`src/rtl/uart_rx.sv`:
```
// 8N1 serial receiver: two-flop synchronizer, mid-bit sampling FSM and a
// one-entry output buffer with valid/ready handshake, frame error and overrun.
module uart_rx #(
    parameter int unsigned CLKS_PER_BIT = 868
) (
    input  logic       clk,
    input  logic       rst,
    input  logic       s_in,
    output logic [7:0] rx_data,
    output logic       rx_valid,
    input  logic       rx_ready,
    output logic       frame_err,
    output logic       overrun,
    input  logic       err_clr,
    output logic       busy
);

    localparam int unsigned CW   = (CLKS_PER_BIT > 1) ? $clog2(CLKS_PER_BIT) : 1;
    localparam int unsigned HALF = CLKS_PER_BIT / 2;
    localparam logic [CW-1:0] START_LAST = CW'(HALF - 1);
    localparam logic [CW-1:0] BIT_LAST   = CW'(CLKS_PER_BIT - 1);

    typedef enum logic [1:0] {
        IDLE,
        START,
        DATA,
        STOP
    } state_t;

    state_t        state;
    logic [CW-1:0] cnt;
    logic [2:0]    idx;
    logic [7:0]    shreg;
    logic          s_meta;
    logic          s_sync;

    // Line synchronizer; resets to the idle (high) level.
    always_ff @(posedge clk or negedge rst) begin
        if (!rst) begin
            s_meta <= 1'b1;
            s_sync <= 1'b1;
        end else begin
            s_meta <= s_in;
            s_sync <= s_meta;
        end
    end

    // Deframing FSM plus output buffer; later assignments in the STOP branch
    // override the handshake/clear defaults so delivery and overrun-set win.
    always_ff @(posedge clk or negedge rst) begin
        if (!rst) begin
            state     <= IDLE;
            cnt       <= '0;
            idx       <= '0;
            shreg     <= '0;
            busy      <= 1'b0;
            rx_data   <= '0;
            rx_valid  <= 1'b0;
            frame_err <= 1'b0;
            overrun   <= 1'b0;
        end else begin
            frame_err <= 1'b0;
            if (rx_valid && rx_ready) begin
                rx_valid <= 1'b0;
            end
            if (err_clr) begin
                overrun <= 1'b0;
            end

            case (state)
                IDLE: begin
                    cnt <= '0;
                    if (!s_sync) begin
                        state <= START;
                        busy  <= 1'b1;
                    end
                end

                START: begin
                    if (cnt == START_LAST) begin
                        cnt <= '0;
                        if (s_sync) begin
                            state <= IDLE;
                            busy  <= 1'b0;
                        end else begin
                            state <= DATA;
                            idx   <= '0;
                        end
                    end else begin
                        cnt <= CW'(cnt + 1'b1);
                    end
                end

                DATA: begin
                    if (cnt == BIT_LAST) begin
                        cnt   <= '0;
                        shreg <= {s_sync, shreg[7:1]};
                        idx   <= 3'(idx + 1'b1);
                        if (idx == 3'd7) begin
                            state <= STOP;
                        end
                    end else begin
                        cnt <= CW'(cnt + 1'b1);
                    end
                end

                STOP: begin
                    if (cnt == BIT_LAST) begin
                        cnt   <= '0;
                        state <= IDLE;
                        busy  <= 1'b0;
                        if (s_sync) begin
                            if (!rx_valid || rx_ready) begin
                                rx_data  <= shreg;
                                rx_valid <= 1'b1;
                            end else begin
                                overrun <= 1'b1;
                            end
                        end else begin
                            frame_err <= 1'b1;
                        end
                    end else begin
                        cnt <= CW'(cnt + 1'b1);
                    end
                end

                default: begin
                    state <= IDLE;
                    busy  <= 1'b0;
                    cnt   <= '0;
                end
            endcase
        end
    end

endmodule

```
`config.mk`:
```
export PLATFORM = asap7
export DESIGN_NAME = uart_rx
export DESIGN_NICKNAME = d
export VERILOG_FILES = /design/src/rtl/uart_rx.sv
export SDC_FILE = /design/constraint.sdc
export NUM_CORES = 1
export LEC_CHECK = 0
export BUFFER_PORTS_ARGS = -buffer_cell BUFx2_ASAP7_75t_R
export CAP_MARGIN = 10
export CORE_MARGIN = 0.75
export CORE_UTILIZATION = 50
export CORNER = TC
export CTS_CLUSTER_SIZE = 12
export DETAILED_ROUTE_END_ITERATION = 16
export PLACE_DENSITY_LB_ADDON = 0.25
export REMOVE_ABC_BUFFERS = 1
export SETUP_SLACK_MARGIN = 15.0
export SYNTH_ARGS = -nofsm -noshare
export SYNTH_HDL_FRONTEND = slang
export SYNTH_SLANG_ARGS = --single-unit
```
`constraint.sdc`:
```
# times in ps, capacitances in fF
create_clock -name clk -period 590 [get_ports clk]
set_input_delay 29.5 -clock clk [delete_from_list [all_inputs] [get_ports clk]]
set_output_delay 29.5 -clock clk [all_outputs]
set_load 1 [all_outputs]
```
* Yosys cells after proc, flatten, opt, wreduce, memory -nomap -nowiden
Cells that the tools add are included.
** Operators by class
- $add $sub $neg :: 2
- Multipliers :: 0
- Div/mod/pow operators :: 0
- Magnitude comparators :: 0
- Eq/ne operators :: 13
- Shift-type cells :: 0
- Multiplexer cells :: 32
- Bitwise operators :: 0
- Reduce and logical (&&, ||, !) cells :: 12
** Operators with widths (count)
- case mux 10 bit (3 select lines) :: 1
- two-way mux 10 bit :: 2
- two-way mux 1 bit :: 17
- != test 2 bit (second input constant) :: 7
- two-way mux 2 bit :: 6
- adder 10 x 1 -> 10 bit (second input constant) :: 1
- == test 10 bit (second input constant) :: 1
- == test 10 x 9 -> 1 bit (second input constant) :: 1
- AND reduction 5 bit :: 2
- two-way mux 3 bit :: 3
- case mux 2 bit (4 select lines) :: 1
- AND reduction 4 bit :: 2
- case mux 3 bit (2 select lines) :: 1
- == test 2 bit (second input constant) :: 2
- adder 3 x 1 -> 3 bit (second input constant) :: 1
- == test 3 bit (second input constant) :: 1
- case mux 1 bit (3 select lines) :: 1
- nonzero test 3 bit :: 1
- == test 2 x 1 -> 1 bit (second input constant) :: 1
- zero test 2 bit :: 1
- AND reduction 2 bit :: 1
- nonzero test 2 bit :: 1
- OR reduction 2 bit :: 1
- logical AND 1 bit :: 1
- other kinds (2) :: 2
** Storage, ports and cells
- Register bits after elaboration :: 37
- Bits in latches :: 0
- Memory bits (writable) :: 0
- ROM bits :: 0
- Input port bits :: 5
- Output and inout bits :: 12
- Memories :: 0

* Longest topological paths before layout
Gate-level depths: netlist of run 1.
- Depth after elaboration :: 6
- Depth in mapped cells :: 7

* Worst setup path after synthesis of run 1
No wires, ideal clock.
- Kind :: register to register
- Start point :: register cnt[1]
- End point :: register rx_data[7]
- Setup time :: 25.3 ps
- Arrival :: 275.1 ps
- Data required time :: 564.7 ps
- Setup slack :: 289.6 ps
- Stages on the path, launching flop included :: 6
- Cell sequence :: DFFASRHQNx1 OR3x1 OR5x1 OR5x2 AND2x2 AOI21x1
** On the way
- Word-level cells in the longest chain between the ends :: 2
** RTL lines
- from (decl) :: RTL line 31 : logic [CW-1:0] cnt;
- from (signal assigned) :: RTL line 90 : cnt <= CW'(cnt + 1'b1);
- from (signal assigned) :: RTL line 103 : cnt <= CW'(cnt + 1'b1);
- from (signal assigned) :: RTL line 123 : cnt <= CW'(cnt + 1'b1);
- == test 10 bit :: RTL line 108 : if (cnt == BIT_LAST) begin
- AND reduction 4 bit (no line)
- to (signal assigned) :: RTL line 114 : rx_data <= shreg;
- to (decl) :: RTL line 9 : output logic [7:0] rx_data,
Every way passes these cells.
A chain may end at the register's enable or synchronous reset.

* Worst setup path after layout of run 1
- Start point :: register cnt[1]
- End point :: register shreg[2]
** On the way
- Word-level cells in the longest chain between the ends :: 2
** RTL lines
- == test 10 bit :: RTL line 95 : if (cnt == BIT_LAST) begin
- AND reduction 2 bit (no line)
- to (signal assigned) :: RTL line 97 : shreg <= {s_sync, shreg[7:1]};
- to (decl) :: RTL line 33 : logic [7:0] shreg;
Every way passes these cells.

==> results of run 1 <==
==> routing by layer <==
| layer | vias to the layer above | global-route usage | wire [um] |
|---|---|---|---|
| M1 | 659 | - | - |
| M2 | 969 | 0.1538 | 156 |
| M3 | 69 | 0.1505 | 226 |
| M4 | 13 | 0.02523 | 25 |
| M5 | 0 | 0.02086 | 7 |
| M6 | 0 | 0 | 0 |
| M7 | - | 0 | 0 |
==> registers in the layout, summed over array words and instances (netlist names) <==
signal     flops
s_sync         1
overrun        1
s_meta         1
idx            3
state          2
frame_err      1
rx_data        8
shreg          8
cnt           10
busy           1
rx_valid       1
==> per-stage QoR <==
stage	hold WS (ps)	setup WS [ps]	cell area (um^2)	util	power (mW)
final	1.244	267.5	31.39	0.6134	0.09583
after global routing	0.2077	257.4	31.39	0.6134	0.09878
after CTS	2.166	266.6	31.32	0.6120	0.09606
after detailed placement	35.05	267.6	30.31	0.5923	0.05435
after global placement	34.94	273.5	30.31	0.5923	0.05434
after floorplan	2.832	283.0	27.63	-	0.05240
==> cell type report <==
type	instances	area, um^2
repair buffers	21	1.531
well taps	52	1.516
fillers	301	19.79
inverters	29	1.268
clock inverters	2	0.1458
flip-flops and latches	37	14.03
clock buffers	6	0.5686
tie cells	37	1.618
multi-input cells	106	10.72
==> worst max-delay path by stage <==
stage	start	end	slack [ps]	cells past startpoint
after global routing	cnt[1]	shreg[4]	257	5
after CTS	cnt[0]	rx_data[6]	267	5
after global placement	cnt[0]	rx_data[1]	273	5
after floorplan	cnt[0]	rx_data[0]	283	5
after detailed placement	cnt[0]	rx_data[6]	268	5
final	cnt[1]	shreg[2]	267	5
==> placed cells by master, fill, tap and decap left out <==
master / instances
XOR2x2: 1
MAJx2: 1
AOI21x1: 15
XNOR2x2: 2
NOR2x1: 3
AND4x1: 1
DFFASRHQNx1: 37
NOR3x1: 1
AO21x1: 1
OA21x2: 7
OR4x1: 5
OAI22x1: 2
OR2x2: 3
BUFx10: 1
OR5x1: 2
OAI21x1: 9
INVx1: 29
AND3x1: 9
AND2x2: 20
BUFx2: 26
TIEHIx1: 37
OR3x1: 12
OR5x2: 1
INVx3: 2
NAND2x1: 11
==> cells by family after synthesis <==
logic type	synth area share
other cells	0.001642
buf+inv	0.06951
fa+ha+maj	0.004926
flops	0.5265
compound gates	0.1461
xor+xnor	0.01806
simple gates	0.2332
==> report_power, final <==
part,total [mW],switching (mW),internal [mW]
logic,0.00463,0.00359,0.00102
clock network,0.0427,0.0256,0.0171
registers,0.0485,0.000224,0.0483
==> worst max-delay path, stage by stage (launching register included) <==
cell	delay, ps
DFFASRHQNx1	91
OR3x1	38
OR5x1	60
OR3x1	61
AND2x2	36
AOI21x1	13
==> impl_metrics.tcl, run 1 <==
set metrics [dict create \
    outcome "completed" \
    via_per_inst 5.897 \
    grt_usage 0.07200 \
    clock_latency_ps 54 \
    cts_setup_buffers 0 \
    ys_seq_area_frac 0.5265 \
    clock.fmax_mhz 3100 \
    hold_viol 0 \
    reg2reg_from "cnt[1]" \
    syn2layout_area_growth_pct 17.84 \
    rr_endpoint "shreg[2]" \
    grt-ovfl-total 0 \
    antenna_left 0 \
    yosysTopAreaCell "DFFASRHQNx1" \
    final_cell_count_no_fill 290 \
    clk_pin_slew_ps 38 \
    cp.required_ps 623 \
    fin_setup_tns_ps 0 \
    routed-via-count 1710 \
    die_area_um2 77.40 \
    fin_skew_ps 6.316 \
    first_pass_iters 2 \
    cts_tree "built" \
    grt_pass1_wl_um 711 \
    path_max_fanout 11 \
    synth_cell_types 24 \
    io_pins 17 \
    ir_drop_uv 954.6 \
    die_y_um 8.798 \
    relSlewSlack 0.4835 \
    setup_viol 0 \
    path_class "flip-flop to flip-flop" \
    std_cell_rows 26 \
    grt_max_degree 38 \
    synth.avg_cell_area_um2 0.1480 \
    yosysWarningCount 1 \
    synth-main-ff-cell "DFFASRHQNx1" \
    layout.nets 242 \
    fin_crit_ps 322.5 \
    min_period_over_period 0.5467 \
    drive_gt1_frac 0.2689 \
    start_kind "flip-flop" \
    initial_core_util 0.5205 \
    r2r_cells 5 \
    yosysTopAreaCellShare 0.5265 \
    leakagePower_nw 23.86 \
    cts_resized 0 \
    cts_root_buf "BUFx2" \
    dieWidth_um 8.798 \
    drv_slew 0 \
    synth_top_cells_by_count "DFFASRHQNx1 (37), INVx1 (29), AND2x2 (20)" \
    synth_area_um2 26.64 \
    portBuffers 16 \
    cts_made_buffers 5 \
    yosys-top-cells-area "DFFASRHQNx1 (53%), AND2x2 (6.6%), AOI21x1 (6.6%)" \
    antennaDiodeCount 0 \
    cts_sinks 37 \
    ctsHoldBuffers 4 \
    coreArea_um2 51.18 \
    first_global_vias 1626 \
    post_drt_wl_per_cell_um 1.428 \
    drt_wl_total_um 414 \
    netlist_instances 180 \
    max_cap_violations 0 \
    htreeDepth 2 \
    place.gp.congestion 0.5230 \
    hold_class "input pin to async pin" \
    drc 0 \
    yosysMostFrequentCell "DFFASRHQNx1" \
    cts_buffer_depth 2 \
    hpwlAfterDp_um 297.8 \
    tightest_slew_ps 165.3 \
    powerDensity_nw_per_um2 3053 \
    async_flop_share 1.000 \
    arrival_ps 355 \
    rsz0062_at_grt "no" \
    placed_cells 277 \
    drt-initial-drc-count 32 \
    r2r_slack_ps 267 \
    ys_ff_latch 37 \
    end_kind "flip-flop" \
]
Power figures use the tool's default switching activity.
==> inputs of run 2 (changes only) <==
--- a/config.mk
+++ b/config.mk
@@ -5,6 +5,7 @@
 export SDC_FILE = /design/constraint.sdc
 export NUM_CORES = 1
 export LEC_CHECK = 0
+export ABC_AREA = 1
 export BUFFER_PORTS_ARGS = -buffer_cell BUFx2_ASAP7_75t_R
 export CAP_MARGIN = 10
 export CORE_MARGIN = 0.75
==> constraint.sdc (replaced) <==
# times in ps, capacitances in fF
create_clock -name clk -period 330 [get_ports clk]
set_input_delay 16.5 -clock clk [delete_from_list [all_inputs] [get_ports clk]]
set_output_delay 16.5 -clock clk [all_outputs]
set_load 1 [all_outputs]
==> impl_metrics.tcl, run 2 <==
set metrics [dict create \
    outcome "completed" \
    critPathSlowestCell "DFFASRHQNx1" \
    cts_root_buf "BUFx2" \
    fill_cells 298 \
    end_kind "flip-flop" \
    r2r_cells 6 \
    worst-path-buf-inv 1 \
    hold_class "input pin to async pin" \
    routed-via-count 1810 \
    cts_buffer_depth 2 \
    place_area_um2 33.32 \
    path_max_fanout 10 \
    ir_drop_uv 1760 \
    fin_skew_ps 4.649 \
    yosysMostFrequentCell "DFFASRHQNx1" \
    mostFrequentLayoutCells "DFFASRHQNx1 (37), TIEHIx1 (37), INVx1 (34)" \
    die_y_um 9.081 \
    synth-main-ff-cell "DFFASRHQNx1" \
    grt-ovfl-total 0 \
    synth_cell_types 28 \
    cts_setup_buffers 0 \
    cts_made_buffers 5 \
    rr_endpoint "cnt[1]" \
    io_pins 17 \
    path_depth 6 \
    async_flop_share 1.000 \
    cp_top_family "simple AND/OR/NAND/NOR gates" \
    ys_seq_area_frac 0.4881 \
    seq_area_um2 14.03 \
    drv_slew 0 \
    design_area_um2 34.73 \
    synth_top_cells_by_count "DFFASRHQNx1 (37), INVx1 (34), OAI21x1 (28)" \
    yosysTopAreaCell "DFFASRHQNx1" \
    powerDensity_nw_per_um2 5410 \
    std_cell_rows 27 \
    drt-initial-drc-count 10 \
    reg2reg_from "cnt[0]" \
    first_global_vias 1749 \
    yosysWarningCount 1 \
    hold_viol 0 \
    critPathMostFrequentCell "NOR2x2" \
    fin_crit_ps 285.1 \
    cp.required_ps 367 \
    arrival_ps 322 \
    drive_gt1_frac 0.2305 \
    r2r_slack_ps 45 \
    place.gp.congestion 0.5590 \
    layout.nets 273 \
    path_class "flip-flop to flip-flop" \
    cts_sinks 37 \
    min_period_over_period 0.8639 \
    hpwlAfterDp_um 320.4 \
    clock_latency_ps 52 \
    max_flop_register "cnt" \
    synth.avg_cell_area_um2 0.1444 \
    multi_input_area_um2 12.79 \
    largest_reg_flops 10 \
    synth_area_um2 28.74 \
    tightest_slew_ps 161.5 \
    dieWidth_um 9.081 \
    clock.fmax_mhz 3508 \
    drt_wl_total_um 419 \
    drc 0 \
    yosys-top-cells-area "DFFASRHQNx1 (49%), OAI21x1 (11%), NOR2x1 (6.1%)" \
    ys_ff_latch 37 \
    top_regs "cnt: 10 flops, rx_data: 8 flops, shreg: 8 flops" \
    crit_chain "NOR2x2 -> NAND3x2 -> NOR2x2 -> OAI21x1 -> INVx3 -> NOR3x1" \
    clk_pin_slew_ps 33 \
    setup_viol 0 \
    start_kind "flip-flop" \
    max_cap_violations 0 \
    grt_usage 0.07080 \
    initial_core_util 0.5214 \
    relSlewSlack 0.4954 \
    via_per_inst 5.604 \
    fin_setup_tns_ps 0 \
    layout_setup_ws_ps 44.90 \
    cts_tree "built" \
    antennaDiodeCount 0 \
    die_area_um2 82.46 \
    rsz0062_at_grt "no" \
    syn2layout_area_growth_pct 20.85 \
    grt_max_degree 38 \
    netlist_instances 199 \
    leakagePower_nw 24.87 \
    antenna_left 0 \
    critPathMaxStageDelay_ps 83 \
    coreArea_um2 55.11 \
    portBuffers 16 \
    post_drt_wl_per_cell_um 1.297 \
    yosysTopAreaCellShare 0.4881 \
    first_pass_iters 2 \
    dp_slack_ps 31.94 \
    htreeDepth 2 \
    grt_pass1_wl_um 728 \
]
==> run 2: worst reg2reg max path: stages (launching register included) <==
cell and delay [ps]:
DFFASRHQNx1 83, NOR2x2 34, NAND3x2 30, NOR2x2 28, OAI21x1 51, INVx3 27
NOR3x1 17
==> run 2: metrics by stage <==
stage	cells	hold WS [ps]	total power, mW	util
after CTS	323	4.857	0.1888	0.6291
after detailed placement	308	22.09	0.1033	0.6045
after global routing	323	5.524	0.1942	0.6302
final	323	2.679	0.1879	0.6302
after floorplan	232	-10.17	0.09770	-
after global placement	308	21.95	0.1031	0.6045
==> run 2: worst max-delay path by stage <==
stage	startpoint	end	slack, ps
floorplan	state[1]	state[0]	32
global placement	cnt[0]	rx_data[1]	38
detailed placement	cnt[0]	rx_data[2]	32
CTS	cnt[0]	rx_data[2]	25
global route	state[1]	state[0]	33
finish	cnt[0]	cnt[1]	45
==> run 2: repair_timing <==
item                                    CTS  global route
resized for setup                         0             1
endpoints found under the setup margin    0             9
hold endpoints to repair                 37             0
hold buffers                              7             0
==> run 2: where the power goes <==
part           switching [mW]  total, mW  internal [mW]
registers            0.000773     0.0867         0.0859
logic                  0.0103     0.0148        0.00449
clock network          0.0428     0.0864         0.0436
total                  0.0538      0.188          0.134
==> run 2: metal layers <==
metal	part of all wire	routed length, um	global-route usage	up-vias
M2	0.39	163	0.1486	1006
M7	0	0	0	-
M3	0.52	219	0.1523	63
M4	0.069	29	0.02175	12
M1	-	-	-	729
M6	0	0	0	0
M5	0.017	7	0.02115	0
==> run 2: logic make-up (layout without fill, tap and decap cells) <==
group,count (synthesis),after routing,share of synthesized area
XOR/XNOR,3,3,0.01674
buffers and inverters,40,74,0.06748
AND/OR/NAND/NOR,69,69,0.2395
flip-flops,37,37,0.4881
AO/OA/AOI/OAI,49,49,0.1867
other,1,37,0.001522
==> run 2: layout make-up <==
class / instances / area share
sequential: 37 / 0.4039
multi-input combinational: 121 / 0.3682
timing repair buffer: 29 / 0.06339
inverter: 37 / 0.04828
tie: 37 / 0.04660
tap: 54 / 0.04534
clock buffer: 8 / 0.02435
==> inputs of run 3 (changes only) <==
==> constraint.sdc (replaced) <==
# times in ps, capacitances in fF
create_clock -name clk -period 230 [get_ports clk]
set_input_delay 11.5 -clock clk [delete_from_list [all_inputs] [get_ports clk]]
set_output_delay 11.5 -clock clk [all_outputs]
set_load 1 [all_outputs]
==> impl_metrics.tcl, run 3 (synthesis results as in run 2) <==
set metrics [dict create \
    drt-initial-drc-count 4 \
    post_drt_wl_per_cell_um 1.266 \
    dieWidth_um 9.081 \
    critPathMaxStageDelay_ps 76 \
    max_cap_violations 0 \
    routed-via-count 1958 \
    std_cell_rows 27 \
    total_power_mw 0.2700 \
    grt_pass1_wl_um 803 \
    setup_viol 33 \
    powerDensity_nw_per_um2 6998 \
    portBuffers 16 \
    min_period_over_period 1.066 \
    fin_skew_ps 4.345 \
    critPathSlowestCell "DFFASRHQNx1" \
    path_class "flip-flop to flip-flop" \
    start_kind "flip-flop" \
    die_area_um2 82.46 \
    clock.fmax_mhz 4079 \
    mostFrequentLayoutCells "DFFASRHQNx1 (37), TIEHIx1 (37), INVx1 (34)" \
    hold_slack_ps -0.1851 \
    first_pass_iters 2 \
    coreArea_um2 55.11 \
    grt-ovfl-total 0 \
    relSlewSlack 0.4933 \
    tightest_slew_ps 162.2 \
    arrival_ps 281 \
    grt_max_degree 38 \
    max_flop_register "cnt" \
    rsz0062_at_grt "yes" \
    leakagePower_nw 33.91 \
    cts_made_buffers 5 \
    drv_slew 0 \
    clock_latency_ps 52 \
    largest_reg_flops 10 \
    drc 0 \
    cts_sinks 37 \
    layout.nets 307 \
    htreeDepth 2 \
    hold_viol 1 \
    clk_pin_slew_ps 33 \
    hpwlAfterDp_um 333.9 \
    cp_top_family "simple AND/OR/NAND/NOR gates" \
    cts_tree "built" \
    top_regs "cnt: 10 flops, rx_data: 8 flops, shreg: 8 flops" \
    die_y_um 9.081 \
    worst-path-buf-inv 1 \
    first_global_vias 1941 \
    drt_wl_total_um 452 \
    drive_gt1_frac 0.3300 \
    placed_cells 331 \
    cp.required_ps 266 \
    end_kind "flip-flop" \
    final_cell_count_no_fill 357 \
    layout_setup_ws_ps -15.14 \
    path_max_fanout 4 \
    hold_class "input pin to async pin" \
    syn2layout_area_growth_pct 34.25 \
    cts_buffer_depth 2 \
    via_per_inst 5.485 \
    grt_usage 0.07787 \
    fin_crit_ps 245.1 \
    antenna_left 0 \
    violations "negative hold slack, negative setup slack" \
    io_pins 17 \
    antennaDiodeCount 0 \
    outcome "finished with violations" \
    ir_drop_uv 2024 \
    fin_setup_tns_ps -279.2 \
    crit_chain "NOR2x2 -> NAND3x2 -> BUFx6f -> OAI21x1 -> NAND2x1 -> NOR2x1 -> XOR2x2" \
    place.gp.congestion 0.5251 \
    cts_root_buf "BUFx2" \
    initial_core_util 0.5214 \
]
## run 3: changes by cell type in the layout (fill, tap and decap cells not counted), sizes merged
| cell | previous run | this run |
|---|---|---|
| BUF | 37 | 71 |
## run 3: worst register-to-register path: cells and delay by family, from the launching register on
family / cells / stage delay (ps)
flip-flops: 1 / 76
XOR/XNOR: 1 / 36
AO/OA/AOI/OAI: 1 / 12
buffers and inverters: 1 / 22
AND/OR/NAND/NOR: 4 / 86
## run 3: what timing repair did
item	4_1_cts	5_1_grt
endpoints found under the hold margin	38	0
gates resized for setup	14	1
pin swaps	13	4
hold buffers	8	0
setup buffers	9	0
endpoints found under the setup margin	34	34
cloned	1	0
## run 3: layer usage
| metal | wire length [um] | up-vias | track usage |
|---|---|---|---|
| M1 | - | 797 | - |
| M2 | 158 | 1058 | 0.1630 |
| M3 | 251 | 92 | 0.1743 |
| M4 | 36 | 11 | 0.01864 |
| M5 | 7 | 0 | 0.02007 |
| M6 | 0 | 0 | 0 |
| M7 | 0 | - | 0 |
## run 3: worst paths after layout
kind | depth (start not counted) | endpoint | start | slack (ps)
setup / recovery | 7 | state[0] | cnt[1] | -15
hold / removal | 2 | busy | rst | -0.2
setup reg to reg | 7 | state[0] | cnt[1] | -15
hold reg to reg | 1 | s_sync | s_meta | 47
max in group asynchronous | 2 | s_meta | rst | 160
min in group clk | 4 | s_meta | s_in | 7
## run 3: report_power, final
| group | switching [mW] | internal, mW |
|---|---|---|
| registers | 0.000965 | 0.123 |
| clock network | 0.0602 | 0.0626 |
| logic | 0.0151 | 0.00782 |
## run 3: cell type report
type                            count  area (um^2)
Clock buffer                        8       0.8456
Tie cell                           37        1.618
Sequential cell                    37        14.03
Tap cell                           54        1.575
Timing Repair Buffer               63        5.570
Multi-Input combinational cell    121        13.24
Inverter                           37        1.706
Fill cell                         320        16.53
## run 3: metrics by stage
step / setup WS (ps) / area (um^2) / hold WS [ps] / utilization
floorplan: -68.09 / 30.05 / -15.17 / -
global placement: -23.48 / 35.50 / 16.85 / 0.6442
detailed placement: -31.22 / 35.50 / 16.96 / 0.6442
CTS: -15.83 / 38.52 / 0.6302 / 0.6989
global route: -25.07 / 38.58 / 3.004 / 0.7000
finish: -15.14 / 38.58 / -0.1851 / 0.7000
